Note: the PDK is modified. The flow below ran on ASAP7 with modified .lib files, in which the cells' delays, pin capacitances and power were randomly rescaled. The results are therefore not those of the original ASAP7. The other PDK files (.lef, .gds, wire RC) are unchanged.

==> src/rtl/break_recovery_ctrl.sv <==
// Break/recovery controller for the advanced-timer PWM output stage.
// Owns the main output enable (moe), qualifies fault removal and reports break entries.
module break_recovery_ctrl #(
  parameter int FLT_W = 8,
  parameter int CNT_W = 4
) (
  input  logic             pe_brk_clk,
  input  logic             pe_brk_rst,
  input  logic             fault_detected,
  input  logic             r_aoe,
  input  logic             r_moe_set,
  input  logic             r_moe_clr,
  input  logic             r_bif_clr,
  input  logic             r_cnt_clr,
  input  logic [FLT_W-1:0] r_flt_len,
  input  logic             update_event,
  output logic             moe,
  output logic             break_active,
  output logic             bif,
  output logic             break_irq,
  output logic             tim_dis,
  output logic [CNT_W-1:0] fault_cnt
);

  // state    | meaning
  // ST_OFF   | outputs disabled, waiting for software set or AOE update
  // ST_RUN   | outputs enabled (moe high unless fault present)
  // ST_BREAK | fault present, outputs forced off
  // ST_QUAL  | fault gone, counting fault-free cycles before allowing re-arm
  typedef enum logic [1:0] {ST_OFF, ST_RUN, ST_BREAK, ST_QUAL} state_t;

  state_t           r_state;
  state_t           w_next;
  logic [FLT_W-1:0] r_qual_cnt;
  logic             r_bif;
  logic             r_irq;
  logic             r_tim_dis;
  logic [CNT_W-1:0] r_cnt;
  logic [CNT_W-1:0] w_cnt_base;
  logic [CNT_W-1:0] w_cnt_next;
  logic             w_entry;

  always_comb begin
    w_next = r_state;
    case (r_state)
      ST_OFF: begin
        if (fault_detected)                          w_next = ST_BREAK;
        else if (r_moe_clr)                          w_next = ST_OFF;
        else if (r_moe_set || (r_aoe && update_event)) w_next = ST_RUN;
      end
      ST_RUN: begin
        if (fault_detected) w_next = ST_BREAK;
        else if (r_moe_clr) w_next = ST_OFF;
      end
      ST_BREAK: begin
        if (!fault_detected) w_next = ST_QUAL;
      end
      ST_QUAL: begin
        if (fault_detected)         w_next = ST_BREAK;
        else if (r_qual_cnt == '0)  w_next = ST_OFF;
      end
      default: w_next = ST_OFF;
    endcase
  end

  // QUAL->BREAK belongs to the same episode, so only OFF/RUN count as entry.
  assign w_entry    = ((r_state == ST_OFF) || (r_state == ST_RUN)) && fault_detected;
  assign w_cnt_base = r_cnt_clr ? '0 : r_cnt;
  assign w_cnt_next = (w_entry && (w_cnt_base != '1)) ? w_cnt_base + CNT_W'(1) : w_cnt_base;

  always_ff @(posedge pe_brk_clk) begin
    if (pe_brk_rst) begin
      r_state    <= ST_OFF;
      r_qual_cnt <= '0;
      r_bif      <= 1'b0;
      r_irq      <= 1'b0;
      r_tim_dis  <= 1'b0;
      r_cnt      <= '0;
    end else begin
      r_state <= w_next;
      if ((r_state == ST_BREAK) && !fault_detected)
        r_qual_cnt <= r_flt_len;
      else if ((r_state == ST_QUAL) && !fault_detected && (r_qual_cnt != '0))
        r_qual_cnt <= r_qual_cnt - FLT_W'(1);
      r_irq     <= w_entry;
      r_tim_dis <= w_entry;
      if (w_entry)
        r_bif <= 1'b1;
      else if (r_bif_clr)
        r_bif <= 1'b0;
      r_cnt <= w_cnt_next;
    end
  end

  // Combinational fault gating gives same-cycle shutdown of the outputs.
  assign moe          = (r_state == ST_RUN) && !fault_detected;
  assign break_active = (r_state == ST_BREAK) || (r_state == ST_QUAL);
  assign bif          = r_bif;
  assign break_irq    = r_irq;
  assign tim_dis      = r_tim_dis;
  assign fault_cnt    = r_cnt;

endmodule

==> config.mk <==
export PLATFORM = asap7
export DESIGN_NAME = break_recovery_ctrl
export DESIGN_NICKNAME = d
export VERILOG_FILES = /design/src/rtl/break_recovery_ctrl.sv
export SDC_FILE = /design/constraint.sdc
export NUM_CORES = 1
export LEC_CHECK = 0
export BUFFER_PORTS_ARGS = -buffer_cell BUFx3_ASAP7_75t_R
export CORE_MARGIN = 1
export CORE_UTILIZATION = 29
export CORNER = TC
export CTS_BUF_LIST = BUFx8_ASAP7_75t_R
export DETAILED_ROUTE_END_ITERATION = 8
export GPL_TIMING_DRIVEN = 1
export RECOVER_POWER = 25
export SLEW_MARGIN = 5
export SYNTH_ARGS = -nofsm -noshare
export SYNTH_HDL_FRONTEND = slang
export SYNTH_SLANG_ARGS = --single-unit
export TC_NLDM_LIB_FILES = /design/modified/asap7sc7p5t_AO_RVT_TT_nldm_211120.lib /design/modified/asap7sc7p5t_INVBUF_RVT_TT_nldm_220122.lib /design/modified/asap7sc7p5t_OA_RVT_TT_nldm_211120.lib /design/modified/asap7sc7p5t_SIMPLE_RVT_TT_nldm_211120.lib /design/modified/asap7sc7p5t_SEQ_RVT_TT_nldm_220123.lib
==> constraint.sdc <==
# times in ps, capacitances in fF
create_clock -name pe_brk_clk -period 387 [get_ports pe_brk_clk]
set_input_delay 19.35 -clock pe_brk_clk [delete_from_list [all_inputs] [get_ports pe_brk_clk]]
set_output_delay 19.35 -clock pe_brk_clk [all_outputs]
set_load 2 [all_outputs]
==> asap7_excerpts/config.mk <==
# Some lines of asap7/config.mk
# A value set with ?= is a default, which the design's own settings replace.
export DONT_USE_CELLS          = *x1p*_ASAP7* *xp*_ASAP7*
export DONT_USE_CELLS          += SDF* ICG*
export PLACE_DENSITY ?= 0.60
export MIN_ROUTING_LAYER       ?= M2
export MIN_CLK_ROUTING_LAYER   ?= M4
export MAX_ROUTING_LAYER       ?= M7
==> asap7_excerpts/tech.lef <==
# Some lines of asap7/lef/asap7_tech_1x_201209.lef
LAYER M1
  TYPE ROUTING ;
  DIRECTION VERTICAL ;
  PITCH 0.036 ;
  WIDTH 0.018 ;
END M1
LAYER M2
  TYPE ROUTING ;
  DIRECTION HORIZONTAL ;
  WIDTH 0.018 ;
  PITCH 0.045 0.036 ;
END M2
LAYER M3
  TYPE ROUTING ;
  DIRECTION VERTICAL ;
  PITCH 0.036 ;
  WIDTH 0.018 ;
END M3
LAYER M4
  TYPE ROUTING ;
  DIRECTION HORIZONTAL ;
  PITCH 0.048 ;
  WIDTH 0.024 ;
END M4
LAYER M5
  TYPE ROUTING ;
  DIRECTION VERTICAL ;
  PITCH 0.048 ;
  WIDTH 0.024 ;
END M5
LAYER M6
  TYPE ROUTING ;
  DIRECTION HORIZONTAL ;
  PITCH 0.064 ;
  WIDTH 0.032 ;
END M6
LAYER M7
  TYPE ROUTING ;
  DIRECTION VERTICAL ;
  PITCH 0.064 ;
  WIDTH 0.032 ;
  TYPE ROUTING ;
  DIRECTION VERTICAL ;
END M7
# Some lines of asap7/lef/asap7sc7p5t_28_R_1x_220121a.lef
SITE asap7sc7p5t
  CLASS CORE ;
  SIZE 0.054 BY 0.270 ;
END asap7sc7p5t
==> asap7_excerpts/setRC.tcl <==
# Some lines of asap7/setRC.tcl
# kohm/um and fF/um, for estimates until the routed wires are extracted.
set_layer_rc -layer M2 -resistance 4.62311E-02 -capacitance 1.84542E-01
set_layer_rc -layer M3 -resistance 3.63251E-02 -capacitance 1.53955E-01
set_layer_rc -layer M4 -resistance 2.03083E-02 -capacitance 1.89434E-01
set_layer_rc -layer M5 -resistance 1.93005E-02 -capacitance 1.71593E-01
set_layer_rc -layer M6 -resistance 1.18619E-02 -capacitance 1.76146E-01
set_layer_rc -layer M7 -resistance 1.25311E-02 -capacitance 1.47030E-01
set_wire_rc -signal -resistance 3.23151E-02 -capacitance 1.73323E-01
set_wire_rc -clock -resistance 5.13971E-02 -capacitance 1.44549E-01
==> asap7_excerpts/modified/cells.lib <==
/* modified .lib: these are not the original PDK's values */
/* An excerpt, not the whole library; the values are the modified ones that the flow read. Cells:
   for some kinds of gate, the type with the most instances after synthesis of the first run. It
   also covers part of the worst setup path after synthesis of the first run. Some of that path's
   arcs have their delay table, with only the index points near the path's slews and loads. Of an
   arc's conditions, only those that set its delay on the path are kept. The other tables are
   samples, cut to their first index points. Units and nominal conditions, the same in each file,
   are given once. Other cells, attributes and tables are omitted. */
/* /design/modified/asap7sc7p5t_AO_RVT_TT_nldm_211120.lib (modified) */
library (asap7sc7p5t_AO_RVT_TT_nldm_211120) {
  delay_model : table_lookup;
  capacitive_load_unit (1,ff);
  leakage_power_unit : "1pW";
  time_unit : "1ps";
  voltage_unit : "1V";
  nom_voltage : 0.7;
  lu_table_template (delay_template_7x7_x1) {
    variable_1 : input_net_transition;
    variable_2 : total_output_net_capacitance;
  }
  cell (AO221x1_ASAP7_75t_R) {
    area : 0.1458;
    pin (Y) {
      direction : output;
      function : "(A1 * A2) + (B1 * B2) + (C)";
      timing () {
        related_pin : "A2";
        timing_sense : positive_unate;
        timing_type : combinational;
        when : "(A1 * B1 * !B2 * !C)";
        cell_fall (delay_template_7x7_x1) {
          index_1 ("10, 20");
          index_2 ("1.44, 2.88, 5.76");
          values ( \
            "31.9234, 37.4476, 47.0463", \
            "33.9995, 39.5344, 49.1219" \
          );
        }
      }
    }
    pin (A1) {
      direction : input;
      capacitance : 0.457753;
    }
    pin (A2) {
      direction : input;
      capacitance : 0.424478;
    }
    pin (B1) {
      direction : input;
      capacitance : 0.502301;
    }
    pin (B2) {
      direction : input;
      capacitance : 0.470405;
    }
    pin (C) {
      direction : input;
      capacitance : 0.467208;
    }
  }
  cell (AOI21x1_ASAP7_75t_R) {
    area : 0.11664;
    leakage_power () {
      value : 52.0532;
    }
    pin (Y) {
      direction : output;
      function : "(!A1 * !B) + (!A2 * !B)";
    }
    pin (A1) {
      direction : input;
      capacitance : 1.07914;
    }
    pin (A2) {
      direction : input;
      capacitance : 0.93439;
    }
    pin (B) {
      direction : input;
      capacitance : 1.10034;
    }
  }
}
/* /design/modified/asap7sc7p5t_INVBUF_RVT_TT_nldm_220122.lib (modified) */
library (asap7sc7p5t_INVBUF_RVT_TT_nldm_211120) {
  lu_table_template (delay_template_7x7_x1) {
    variable_1 : input_net_transition;
    variable_2 : total_output_net_capacitance;
  }
  power_lut_template (power_template_7x7_x1) {
    variable_1 : input_transition_time;
    variable_2 : total_output_net_capacitance;
  }
  cell (BUFx2_ASAP7_75t_R) {
    area : 0.0729;
    leakage_power () {
      value : 51.8419;
    }
    pin (Y) {
      direction : output;
      function : "A";
    }
    pin (A) {
      direction : input;
      capacitance : 0.571679;
    }
  }
  cell (BUFx3_ASAP7_75t_R) {
    area : 0.08748;
    pin (Y) {
      direction : output;
      function : "A";
      timing () {
        related_pin : "A";
        timing_sense : positive_unate;
        timing_type : combinational;
        cell_fall (delay_template_7x7_x1) {
          index_1 ("10, 20, 40, 80");
          index_2 ("2.88, 5.76, 11.52");
          values ( \
            "19.1268, 22.6209, 28.8265", \
            "22.5399, 26.0147, 32.0628", \
            "28.4186, 32.0086, 38.2372", \
            "36.5561, 40.3556, 46.7972" \
          );
        }
      }
    }
    pin (A) {
      direction : input;
      capacitance : 0.673661;
    }
  }
  cell (INVx1_ASAP7_75t_R) {
    area : 0.04374;
    leakage_power () {
      value : 34.2764;
    }
    pin (Y) {
      direction : output;
      function : "!A";
      internal_power () {
        related_pin : "A";
        rise_power (power_template_7x7_x1) {
          index_1 ("5, 10, 20");
          index_2 ("0.72, 1.44, 2.88");
          values ( \
            "0.184796, 0.189631, 0.192897", \
            "0.17668, 0.181242, 0.182639", \
            "0.173835, 0.176718, 0.18245" \
          );
        }
      }
    }
    pin (A) {
      direction : input;
      capacitance : 0.483544;
    }
  }
  cell (INVx3_ASAP7_75t_R) {
    area : 0.0729;
    pin (Y) {
      direction : output;
      function : "!A";
      timing () {
        related_pin : "A";
        timing_sense : negative_unate;
        timing_type : combinational;
        cell_fall (delay_template_7x7_x1) {
          index_1 ("20, 40, 80");
          index_2 ("1.44, 2.88, 5.76");
          values ( \
            "12.4114, 16.2619, 22.156", \
            "16.1344, 21.4927, 29.5853", \
            "20.8347, 28.3047, 39.5617" \
          );
        }
      }
    }
    pin (A) {
      direction : input;
      capacitance : 1.37815;
    }
  }
}
/* /design/modified/asap7sc7p5t_OA_RVT_TT_nldm_211120.lib (modified) */
library (asap7sc7p5t_OA_RVT_TT_nldm_211120) {
  lu_table_template (delay_template_7x7_x1) {
    variable_1 : input_net_transition;
    variable_2 : total_output_net_capacitance;
  }
  cell (OA21x2_ASAP7_75t_R) {
    area : 0.10206;
    leakage_power () {
      value : 80.0199;
    }
    pin (Y) {
      direction : output;
      function : "(A1 * B) + (A2 * B)";
      timing () {
        related_pin : "A1";
        timing_sense : positive_unate;
        timing_type : combinational;
        cell_rise (delay_template_7x7_x1) {
          index_1 ("5, 10, 20");
          index_2 ("1.44, 2.88, 5.76");
          values ( \
            "17.8797, 21.0058, 26.4317", \
            "19.1689, 22.2929, 27.712", \
            "21.9749, 25.0515, 30.4802" \
          );
        }
      }
    }
    pin (A1) {
      direction : input;
      capacitance : 0.52695;
    }
    pin (A2) {
      direction : input;
      capacitance : 0.555646;
    }
    pin (B) {
      direction : input;
      capacitance : 0.544021;
    }
  }
}
/* /design/modified/asap7sc7p5t_SIMPLE_RVT_TT_nldm_211120.lib (modified) */
library (asap7sc7p5t_SIMPLE_RVT_TT_nldm_211120) {
  lu_table_template (delay_template_7x7_x1) {
    variable_1 : input_net_transition;
    variable_2 : total_output_net_capacitance;
  }
  power_lut_template (power_template_7x7_x1) {
    variable_1 : input_transition_time;
    variable_2 : total_output_net_capacitance;
  }
  cell (AND3x1_ASAP7_75t_R) {
    area : 0.08748;
    leakage_power () {
      value : 45.342;
    }
    pin (Y) {
      direction : output;
      function : "(A * B * C)";
      timing () {
        related_pin : "A";
        timing_sense : positive_unate;
        timing_type : combinational;
        cell_rise (delay_template_7x7_x1) {
          index_1 ("5, 10");
          index_2 ("0.72, 1.44");
          values ( \
            "22.3413, 26.1993", \
            "23.663, 27.5693" \
          );
        }
      }
      internal_power () {
        related_pin : "C";
        rise_power (power_template_7x7_x1) {
          index_1 ("5, 10");
          index_2 ("0.72, 1.44");
          values ( \
            "0.130764, 0.136468", \
            "0.126464, 0.131906" \
          );
        }
      }
    }
    pin (A) {
      direction : input;
      capacitance : 0.589755;
    }
    pin (B) {
      direction : input;
      capacitance : 0.553015;
    }
    pin (C) {
      direction : input;
      capacitance : 0.55229;
    }
  }
  cell (NAND2x1_ASAP7_75t_R) {
    area : 0.08748;
    leakage_power () {
      value : 60.2154;
    }
    pin (Y) {
      direction : output;
      function : "(!A) + (!B)";
    }
    pin (A) {
      direction : input;
      capacitance : 0.970379;
    }
    pin (B) {
      direction : input;
      capacitance : 0.970524;
    }
  }
  cell (NAND2x2_ASAP7_75t_R) {
    area : 0.1458;
    pin (Y) {
      direction : output;
      function : "(!A) + (!B)";
      timing () {
        related_pin : "A";
        timing_sense : negative_unate;
        timing_type : combinational;
        cell_rise (delay_template_7x7_x1) {
          index_1 ("10, 20");
          index_2 ("1.44, 2.88");
          values ( \
            "18.3623, 22.9442", \
            "23.9385, 28.5957" \
          );
        }
      }
    }
    pin (A) {
      direction : input;
      capacitance : 1.88361;
    }
    pin (B) {
      direction : input;
      capacitance : 1.99873;
    }
  }
  cell (NOR2x1_ASAP7_75t_R) {
    area : 0.08748;
    leakage_power () {
      value : 41.852;
    }
    pin (Y) {
      direction : output;
      function : "(!A * !B)";
      timing () {
        related_pin : "A";
        timing_sense : negative_unate;
        timing_type : combinational;
        cell_rise (delay_template_7x7_x1) {
          index_1 ("5, 10");
          index_2 ("0.72, 1.44, 2.88");
          values ( \
            "7.88173, 10.2644, 14.9582", \
            "9.15863, 11.5601, 16.2783" \
          );
        }
      }
    }
    pin (A) {
      direction : input;
      capacitance : 0.951292;
    }
    pin (B) {
      direction : input;
      capacitance : 0.966321;
    }
  }
  cell (OR3x1_ASAP7_75t_R) {
    area : 0.08748;
    pin (Y) {
      direction : output;
      function : "(A) + (B) + (C)";
      timing () {
        related_pin : "A";
        timing_sense : positive_unate;
        timing_type : combinational;
        cell_fall (delay_template_7x7_x1) {
          index_1 ("20, 40");
          index_2 ("1.44, 2.88");
          values ( \
            "36.5672, 43.0724", \
            "42.6758, 49.2513" \
          );
        }
      }
    }
    pin (A) {
      direction : input;
      capacitance : 0.473207;
    }
    pin (B) {
      direction : input;
      capacitance : 0.44245;
    }
    pin (C) {
      direction : input;
      capacitance : 0.442678;
    }
  }
  cell (OR4x1_ASAP7_75t_R) {
    area : 0.10206;
    leakage_power () {
      value : 55.0727;
    }
    pin (Y) {
      direction : output;
      function : "(A) + (B) + (C) + (D)";
    }
    pin (A) {
      direction : input;
      capacitance : 0.47694;
    }
    pin (B) {
      direction : input;
      capacitance : 0.441484;
    }
    pin (C) {
      direction : input;
      capacitance : 0.438222;
    }
    pin (D) {
      direction : input;
      capacitance : 0.453786;
    }
  }
  cell (XNOR2x1_ASAP7_75t_R) {
    area : 0.17496;
    leakage_power () {
      value : 127.791;
    }
    pin (Y) {
      direction : output;
      function : "(A * B) + (!A * !B)";
      timing () {
        related_pin : "A";
        timing_sense : positive_unate;
        timing_type : combinational;
        when : "B";
        cell_rise (delay_template_7x7_x1) {
          index_1 ("5, 10");
          index_2 ("0.72, 1.44, 2.88");
          values ( \
            "25.5408, 28.4201, 33.0144", \
            "27.4429, 30.1956, 34.8955" \
          );
        }
      }
    }
    pin (A) {
      direction : input;
      capacitance : 1.398;
    }
    pin (B) {
      direction : input;
      capacitance : 1.39504;
    }
  }
}
/* /design/modified/asap7sc7p5t_SEQ_RVT_TT_nldm_220123.lib (modified) */
library (asap7sc7p5t_SEQ_RVT_TT_nldm_220123) {
  lu_table_template (delay_template_7x7) {
    variable_1 : input_net_transition;
    variable_2 : total_output_net_capacitance;
  }
  power_lut_template (passive_power_template_7x1) {
    variable_1 : input_transition_time;
  }
  cell (DFFHQNx1_ASAP7_75t_R) {
    area : 0.2916;
    leakage_power () {
      value : 85.0027;
    }
    pin (QN) {
      direction : output;
      function : "IQN";
      timing () {
        related_pin : "CLK";
        timing_sense : non_unate;
        timing_type : rising_edge;
        cell_rise (delay_template_7x7) {
          index_1 ("5, 10");
          index_2 ("1.44, 2.88, 5.76");
          values ( \
            "68.3212, 78.7973, 96.3633", \
            "70.6064, 81.0847, 98.6484" \
          );
        }
      }
    }
    pin (CLK) {
      direction : input;
      capacitance : 0.465241;
      internal_power () {
        when : "(!D * !QN)";
        fall_power (passive_power_template_7x1) {
          index_1 ("5, 10");
          values ( \
            "0.602529, 0.598925" \
          );
        }
      }
    }
    pin (D) {
      direction : input;
      capacitance : 0.547646;
    }
    ff (IQN,IQNN) {
      clocked_on : "CLK";
      next_state : "!D";
    }
  }
}
# results with the modified .lib
; ---- The excerpt's cells in the synthesized netlist of the first run
[synth_cell_usage]
columns = lib_cell, count, area_um2
row1 = INVx1, 20, 0.875
row2 = DFFHQNx1, 16, 4.666
row3 = AND3x1, 11, 0.962
row4 = NOR2x1, 9, 0.787
row5 = OA21x2, 7, 0.714
row6 = OR4x1, 7, 0.714
row7 = OR3x1, 6, 0.525
row8 = BUFx2, 5, 0.364
row9 = NAND2x1, 4, 0.350
row10 = AOI21x1, 3, 0.350
row11 = AO221x1, 2, 0.292
row12 = BUFx3, 2, 0.175
row13 = XNOR2x1, 1, 0.175
row14 = NAND2x2, 1, 0.146
row15 = INVx3, 1, 0.073
row16 = other types (17), 32, 3.820
row17 = all cells, 127, 14.988

; ---- Slew, load and delay along the worst setup path after synthesis of the first run
; No wires, ideal clock.
[synth_path_start]
kind = reg2reg
launch_clock_arrival_ps = 0.0
[synth_path_arcs]
columns = lib_cell, pins, edges, input_slew_ps, fanout, output_load_fF, arc_delay_ps
row1 = DFFHQNx1, CLK -> QN, rise -> rise, 0.0, 7, 5.69, 93.7
row2 = INVx3, A -> Y, rise -> fall, 79.5, 6, 3.08, 29.0
row3 = OR3x1, A -> Y, fall -> fall, 33.8, 5, 2.54, 45.8
row4 = BUFx3, A -> Y, fall -> fall, 26.7, 10, 5.66, 27.9
row5 = AO221x1, A2 -> Y, fall -> fall, 16.3, 1, 1.81, 34.7
row6 = NAND2x2, A -> Y, fall -> rise, 18.1, 1, 0.55, 20.0
[synth_capture]
arrival_ps = 251.0
required_ps = 358.8
path_slack_ps = 107.8

# results with the modified .lib
==> flow_summary.toml, run 1 <==
[yosys]
yosysWarnings = 1
async_flop_share = 0
synth.cell_area_um2 = 14.99
seq_area_frac_synth = 0.3113
syn_area_per_cell_um2 = 0.1180
ys_ff_latch = 16
synth_ff_type = "DFFHQNx1"
synth_cell_types = 32
synth_nets = 144
syn-instance-count = 127

[worst_setup_path]
path_class = "flop to flop"
cp_slowest_cell = "DFFHQNx1"
critical_path.endpoint_type = "flop"
crit_path_cell_trace = "INVx3 > OR3x1 > OA211x2 > OR4x1"
worstPathRequired_ps = 422
crit_fanout = 14
max_stage_delay_ps = 104
start_kind = "flop"
rrSetupSlack_ps = 78
critPathArrivalTime_ps = 344

[timing]
slew_viol_final = 0
clock.fmax_mhz = 3239
rsz0062_at_grt = "false"
finalCritPeriodShare = 0.7977
relSlewSlack = 0.6717
fin_skew_ps = 1.184
hold_ws_ps = 1.115
worst_pin_slew_ps = 105.0
finalHoldViolCount = 0
fin_setup_tns_ps = 0
post-route-min-period_ps = 308.7
setup_viol = 0

[drt]
drt_iter0_drc = 36
viasPerCell = 6.079
finalWirelength_um = 313
dr.pass1.iters = 3
m3WireLength_um = 140
drc = 0
m2_length_um = 132
final_antenna_net_count = 0
via_count = 1234
wl_per_cell_um = 1.542
wl_m4_um = 25

[grt]
grt_pass1_wl_um = 514
grt_pass1_vias = 1133
gr-total-overflow = 0
grt_max_degree = 17
track_usage = 0.04669

[floorplan]
die_area_um2 = 84.44
initial_core_util = 0.2995
die_y_um = 9.189
fp.coreArea_um2 = 50.04
fp-row-count = 26
die_w_um = 9.189
io_pins = 26

[cts]
cts_buffer_depth = 2
hold_buffers = 3
post_cts_resized = 0
cts_tree = "done"
clkTransAtPathRegs_ps = 13
clock_latency_ps = 41
clock-sinks = 16
ctsHtreeMaxLevel = 1
cts_buffers = 3
postCtsSetupBuffers = 0
cts-root-buf = "BUFx8"

[place]
dp_hpwl_um = 230.7
numPortBuffers = 25
globalplace.congestion = 0.5181

[power_and_ir_drop]
p_leak_nw = 7.266
power_density_mw_per_mm2 = 8447
ir_drop_mv = 1.933
fin_total_pwr_uw = 157.9

[cells_and_area]
final_net_count = 169
antennaDiodeCount = 0
layout-drive-gt1-share = 0.3775
area_growth_pct = 24.71

[hold_path]
hp-class = "input port to flop"

[flow_run]
cap_viol_max_count = 0

[run_status]
status = "completed"
layout by cell type (no fill, tap or decap), types with 2 or more instances in the layout:
master / instances
BUFx3: 20
NOR2x1: 9
AO221x1: 2
OA211x2: 4
AOI21x1: 3
NAND2x1: 4
OR5x1: 2
AO31x2: 2
BUFx2: 9
AO21x1: 2
BUFx8: 3
DFFHQNx1: 16
OR4x1: 7
AND5x1: 4
INVx2: 2
INVx1: 20
AND2x2: 4
OA21x2: 7
AND4x1: 4
AND3x1: 11
OR3x1: 6
Yosys cell counts, types with 2 or more instances:
cell type,n,area (um^2)
OA211x2,4,0.4666
OR3x1,6,0.5249
NAND2x1,4,0.3499
AOI21x1,3,0.3499
AO21x1,2,0.1750
NOR2x1,9,0.7873
AO221x1,2,0.2916
OR5x1,2,0.2333
AND2x2,4,0.3499
DFFHQNx1,16,4.666
BUFx3,2,0.1750
AND5x1,4,0.4666
OR4x1,7,0.7144
INVx1,20,0.8748
AND3x1,11,0.9623
AO31x2,2,0.4666
BUFx2,5,0.3645
AND4x1,4,0.4082
OA21x2,7,0.7144
area by class of cell:
cell class                      count  area (um^2)
Fill cell                         258        31.35
Multi-Input combinational cell     80        8.515
Clock buffer                        3       0.5249
Timing Repair Buffer               29        2.406
Tap cell                           52        1.516
Inverter                           22        1.006
Clock inverter                      1      0.05832
Sequential cell                    16        4.666
worst max-delay path, delay by kind of cell (launching register included):
kind            cells  cell delay (ps)
compound gates      1               50
buf+inv             1               33
flops               1              104
simple gates        2              113
sequential cells by signal, summed over array words and instances (netlist names):
name,cells
bif,1
tim_dis,1
r_state,2
r_qual_cnt,8
fault_cnt,4
path summary, 6_finish.rpt:
| path | startpoint | end | cells after the start |
|---|---|---|---|
| hold / removal | r_cnt_clr | fault_cnt[3]$_SDFF_PP0_ | 3 |
| hold reg to reg | fault_cnt[3]$_SDFF_PP0_ | fault_cnt[3]$_SDFF_PP0_ | 2 |
| setup / recovery | r_state[0]$_SDFFE_PP0P_ | r_qual_cnt[5]$_SDFFE_PP0P_ | 4 |
| setup reg to reg | r_state[0]$_SDFFE_PP0P_ | r_qual_cnt[5]$_SDFFE_PP0P_ | 4 |
layer usage:
| layer | up-vias | part of all wire | track usage |
|---|---|---|---|
| M1 | 494 | - | - |
| M2 | 654 | 0.42 | 0.1030 |
| M3 | 70 | 0.45 | 0.08389 |
| M4 | 16 | 0.080 | 0.02059 |
| M5 | 0 | 0.048 | 0.02152 |
| M6 | 0 | 0 | 0 |
| M7 | - | 0 | 0 |
kinds of logic (layout without fill, tap and decap cells):
kind of cell	after synthesis	in the layout	share of synthesized area
compound gates	23	23	0.1907
xor+xnor	2	2	0.02237
buf+inv	31	55	0.1206
flops	16	16	0.3113
simple gates	55	55	0.3551
through the flow:
stage          setup slack [ps]  instance area [um^2]  utilization  std cells
2_1_floorplan             107.8                 14.99            -        127
3_3_place_gp              85.34                 17.98       0.3593        196
3_5_place_dp              80.67                 17.98       0.3593        196
4_1_cts                   81.41                 18.78       0.3753        203
5_1_grt                   70.94                 18.69       0.3735        203
6_report                  78.28                 18.69       0.3735        203
where the power goes:
group / total [mW] / switching (mW) / internal, mW / leakage (nW)
combinational: 0.0378 / 0.0147 / 0.0232 / 5.64
sequential: 0.0599 / 0.00390 / 0.0560 / 1.32
clock: 0.0601 / 0.0175 / 0.0426 / 0.306
total: 0.158 / 0.0360 / 0.122 / 7.27
(Power assumes the default switching activity.)
==> run 2, diff against run 1 <==
Clock period 387 ps to 250 ps, I/O delays scaled along.
# results with the modified .lib
==> run 2 against run 1 <==
  * The run now ends with negative setup slack unresolved
  * Non-clock buffer count up 25
  * Die area did not move
  * Flip-flop and latch count unchanged
  * Highest routed layer unchanged
  * Clock power is 52% higher
  * Worst setup slack lost 79 ps
  * Cell count grew 12%
  * Global-route usage grew 0.43 points
  * Clock-buffer cell count stayed put
==> flow_summary.toml, run 2 (synthesized netlist as in run 1, its figures left out) <==
[hold_path]
min_to = "fault_cnt[3]$_SDFF_PP0_"
hp-class = "input port to flop"
min_path_cells = 3
min_from = "pe_brk_rst"

[cts]
ctsHtreeMaxLevel = 1
cts_buffers = 3
clock_latency_ps = 41
clkTransAtPathRegs_ps = 13
cts-root-buf = "BUFx8"
cts_buffer_depth = 2
cts_tree = "done"
clock-sinks = 16

[worst_setup_path]
critPathArrivalTime_ps = 286
crit_path_cell_trace = "BUFx3 > BUFx3 > OR3x1 > BUFx6f > OA211x2 > OR4x1"
crit_fanout = 7
critical_path.endpoint_type = "flop"
reg2reg_from = "r_state[1]$_SDFFE_PP0P_"
max_stage_delay_ps = 71
path_class = "flop to flop"
cp_slowest_cell = "DFFHQNx1"
worstRegToRegCells = 6
start_kind = "flop"
r2r_end = "r_qual_cnt[5]$_SDFFE_PP0P_"
critPathMostFrequentCell = "BUFx3"
rrSetupSlack_ps = -0.7
worstPathRequired_ps = 285

[place]
globalplace.congestion = 0.5042
place_ws_ps = -6.365
numPortBuffers = 25
placedInstanceArea_um2 = 19.89
dp_hpwl_um = 256.8

[floorplan]
die_area_um2 = 84.44
io_pins = 26
fp-row-count = 26
die_w_um = 9.189
die_y_um = 9.189
initial_core_util = 0.2995
fp.coreArea_um2 = 50.04

[timing]
slew_viol_final = 0
setup_ws_ps = -0.7341
post-route-min-period_ps = 250.7
finalCritPeriodShare = 1.003
clock.fmax_mhz = 3988
hold_ws_ps = 3.548
setup_viol = 2
rsz0062_at_grt = "true"
fin_setup_tns_ps = -0.8043
fin_skew_ps = 1.164
worst_pin_slew_ps = 60.66
finalHoldViolCount = 0
relSlewSlack = 0.8104

[power_and_ir_drop]
seq_power_share = 0.340
switching_share = 0.2196
ir_drop_mv = 2.906
p_comb_frac = 0.314
p_clk_frac = 0.347
p_leak_nw = 8.808
cellInternalPower_uw = 206.2
power_density_mw_per_mm2 = 12590
p_switching_uw = 58.01

[drt]
m2_length_um = 133
wl_per_cell_um = 1.504
wl_m4_um = 24
m3WireLength_um = 168
drc = 0
via_count = 1361
drt_iter0_drc = 29
viasPerCell = 5.969
finalWirelength_um = 343
dr.pass1.iters = 4
final_antenna_net_count = 0

[flow_run]
cap_viol_max_count = 0

[run_status]
status = "complete, but fails checks"
violations = "negative setup slack"

[cells_and_area]
antennaDiodeCount = 0
fill_cells = 261
final_area_um2 = 20.98
final_net_count = 194
area_growth_pct = 39.98
mostFrequentLayoutCells = "BUFx3 (46), INVx1 (21), DFFHQNx1 (15)"
layout_commonest_cell = "BUFx3"
layout-drive-gt1-share = 0.4716
largest_reg_flops = 8
largest-register = "r_qual_cnt"
utilization = 0.4193

[grt]
grt_max_degree = 16
track_usage = 0.05100
grt_pass1_wl_um = 559
grt_pass1_vias = 1304
gr-total-overflow = 0
## run 2: cell types whose count changed in the layout (fill, tap and decap cells not counted)
cell | previous run | this run
INVx2 | 2 | 1
BUFx2 | 9 | 7
DFFHQNx2 | 0 | 1
AND3x2 | 0 | 1
BUFx6f | 0 | 1
BUFx3 | 20 | 46
DFFHQNx1 | 16 | 15
INVx1 | 20 | 21
AND3x1 | 11 | 10
## run 2: cell type report
class / instances / area (um^2) / share of cell area
Tap cell: 52 / 1.516 / 0.07227
Timing Repair Buffer: 54 / 4.680 / 0.2231
Multi-Input combinational cell: 80 / 8.529 / 0.4065
Inverter: 22 / 1.006 / 0.04795
Clock buffer: 3 / 0.5249 / 0.02502
Clock inverter: 1 / 0.04374 / 0.002085
Sequential cell: 16 / 4.680 / 0.2231
## run 2: worst max path at each step
stage / startpoint / endpoint
after floorplan: r_qual_cnt[1]$_SDFFE_PP0P_ / r_qual_cnt[6]$_SDFFE_PP0P_
after global placement: r_state[1]$_SDFFE_PP0P_ / r_qual_cnt[5]$_SDFFE_PP0P_
after detailed placement: r_state[1]$_SDFFE_PP0P_ / r_qual_cnt[5]$_SDFFE_PP0P_
after CTS: r_state[1]$_SDFFE_PP0P_ / r_qual_cnt[5]$_SDFFE_PP0P_
after global routing: r_state[0]$_SDFFE_PP0P_ / r_qual_cnt[5]$_SDFFE_PP0P_
final: r_state[1]$_SDFFE_PP0P_ / r_qual_cnt[5]$_SDFFE_PP0P_
## run 2: per-stage QoR
step	total power, mW	std cells
after global routing	0.2709	228
after CTS	0.2650	227
after floorplan	0.1408	127
final	0.2642	228
after detailed placement	0.1709	217
after global placement	0.1704	217
## run 2: timing repair
item,in CTS,in global routing
endpoints found under the hold margin,3,0
cloned,0,1
pin swaps,1,4
hold buffers,4,0
setup endpoints to repair,3,6
gates resized for setup,0,2
setup buffers,3,0
## run 2: layer usage
layer | GRT usage | vias to the layer above | share of wire
M1 | - | 542 | -
M2 | 0.1049 | 721 | 0.39
M3 | 0.1041 | 79 | 0.49
M4 | 0.01868 | 19 | 0.070
M5 | 0.01952 | 0 | 0.047
M6 | 0 | 0 | 0
M7 | 0 | - | 0
## run 2: critical path, delay by kind of cell, from the launching register on
family,cells,cell delay (ps)
AND/OR/NAND/NOR,2,77
flip-flops,1,71
buffers and inverters,3,66
AO/OA/AOI/OAI,1,30
## run 2: power groups by stage
stage	sequential, mW	combinational (mW)	clock, mW
after CTS	0.0897	0.0825	0.0928
after detailed placement	0.0918	0.0790	0
final	0.0897	0.0829	0.0916
after global placement	0.0917	0.0786	0
after floorplan	0.0936	0.0472	0
after global routing	0.0899	0.0861	0.0950
==> run 3, diff against run 2 <==
Clock period 250 ps to 320 ps, I/O delays scaled along.
# results with the modified .lib
==> run 3 against run 2 <==
  * Wire length is 13% lower
  * Global-route usage fell by 0.61 points
  * Cell count fell by 7.9%
  * Critical path depth shrank 2
  * Die area stayed put
  * Power down 27%
  * Clock power fell by 21%
  * Worst setup slack better by 30 ps
  * Clock skew rose by 0.36 ps
  * The flow now finishes without violations
  * Combinational power decreased by 40%
  * Worst hold slack improved by 3.4 ps
  * Design area decreased by 8.1%
==> flow_summary.toml, run 3 (synthesized netlist as in run 1, its figures left out) <==
[floorplan]
fp.coreArea_um2 = 50.04
die_area_um2 = 84.44
fp-row-count = 26
die_y_um = 9.189
die_w_um = 9.189
io_pins = 26
initial_core_util = 0.2995

[cts]
clock-sinks = 16
hold_buffers = 4
cts_buffer_depth = 2
clkTransAtPathRegs_ps = 13
cts_buffers = 3
cts-root-buf = "BUFx8"
post_cts_resized = 0
ctsHtreeMaxLevel = 1
clock_latency_ps = 41
cts_tree = "done"
postCtsSetupBuffers = 0

[cells_and_area]
utilization = 0.3855
layout_commonest_cell = "BUFx3"
antennaDiodeCount = 0
area_growth_pct = 28.70
final_net_count = 176
layoutNonFillerInstCount = 210
layout-drive-gt1-share = 0.4051
largest-register = "r_qual_cnt"
mostFrequentLayoutCells = "BUFx3 (26), INVx1 (20), DFFHQNx1 (16)"
final_area_um2 = 19.29
largest_reg_flops = 8

[place]
globalplace.congestion = 0.5147
placedInstanceArea_um2 = 18.50
dp_hpwl_um = 228
dp.cells = 202
numPortBuffers = 25

[drt]
wl_per_cell_um = 1.414
final_antenna_net_count = 0
finalWirelength_um = 297
drt_iter0_drc = 46
dr.pass1.iters = 2
via_count = 1223
viasPerCell = 5.824
drc = 0

[grt]
grt_pass1_wl_um = 503
track_usage = 0.04486
grt_pass1_vias = 1169
gr-total-overflow = 0
grt_max_degree = 16

[hold_path]
hp-class = "input port to flop"

[flow_run]
cap_viol_max_count = 0

[worst_setup_path]
crit_path_cell_trace = "INVx3 > OR3x1 > OA211x2 > OR4x1"
cp_slowest_cell = "DFFHQNx1"
critPathArrivalTime_ps = 326
start_kind = "flop"
crit_fanout = 14
path_class = "flop to flop"
critical_path.endpoint_type = "flop"
worstPathRequired_ps = 355
max_stage_delay_ps = 103

[timing]
relSlewSlack = 0.6877
setup_viol = 0
finalCritPeriodShare = 0.9079
worst_pin_slew_ps = 99.94
post-route-min-period_ps = 290.5
rsz0062_at_grt = "false"
fin_skew_ps = 1.524
slew_viol_final = 0
fin_setup_tns_ps = 0
finalHoldViolCount = 0
clock.fmax_mhz = 3442

[run_status]
status = "completed"

[power_and_ir_drop]
p_leak_nw = 7.645
power_density_mw_per_mm2 = 10030
fin_total_pwr_uw = 193.5
ir_drop_mv = 3.199
-- run 3: changes by cell type in the layout (fill, tap and decap cells not counted) --
cell	previous run	this run
AND3x1	10	11
AND3x2	1	0
BUFx2	7	10
BUFx3	46	26
BUFx6f	1	0
DFFHQNx1	15	16
DFFHQNx2	1	0
INVx1	21	20
INVx2	1	2
-- run 3: routing by layer --
| layer | wire length, um | share of wire | GRT usage |
|---|---|---|---|
| M7 | 0 | 0 | 0 |
| M6 | 0 | 0 | 0 |
| M5 | 9 | 0.030 | 0.01001 |
| M4 | 25 | 0.084 | 0.02203 |
| M3 | 143 | 0.48 | 0.08683 |
| M2 | 119 | 0.40 | 0.09885 |
-- run 3: cell type report --
cell class              instances  area (um^2)
well taps                      52        1.516
fillers                       246        30.75
flip-flops and latches         16        4.666
repair buffers                 36        3.003
clock inverters                 1      0.05832
inverters                      22        1.006
multi-input cells              80        8.515
clock buffers                   3       0.5249
-- run 3: report_power, final --
| part | switching (mW) | total, mW | internal (mW) |
|---|---|---|---|
| Combinational | 0.0193 | 0.0501 | 0.0309 |
| Clock | 0.0204 | 0.0720 | 0.0515 |
| Sequential | 0.00356 | 0.0714 | 0.0678 |
-- run 3: worst max-delay path: cells and delay by family, from the launching register on --
kind	cells	cell delay, ps
AND/OR/NAND/NOR	2	109
AO/OA/AOI/OAI	1	50
buffers and inverters	1	20
flip-flops	1	103
-- run 3: stage by stage --
step / worst slack [ps] / hold slack [ps]
finish: 29.48 / 6.941
global route: 23.09 / 7.637
CTS: 31.75 / 6.432
detailed placement: 32.48 / 36.20
global placement: 37.24 / 36.58
floorplan: 40.79 / 23.46
-- run 3: worst paths after layout --
path                                start                          to  slack [ps]  cells after the start
setup / recovery  r_state[0]$_SDFFE_PP0P_  r_qual_cnt[5]$_SDFFE_PP0P_          29                      4
hold / removal                 pe_brk_rst          tim_dis$_SDFF_PP0_           7                      3
setup reg to reg  r_state[0]$_SDFFE_PP0P_  r_qual_cnt[5]$_SDFFE_PP0P_          29                      4
hold reg to reg          bif$_SDFFE_PP0P_            bif$_SDFFE_PP0P_          93                      3
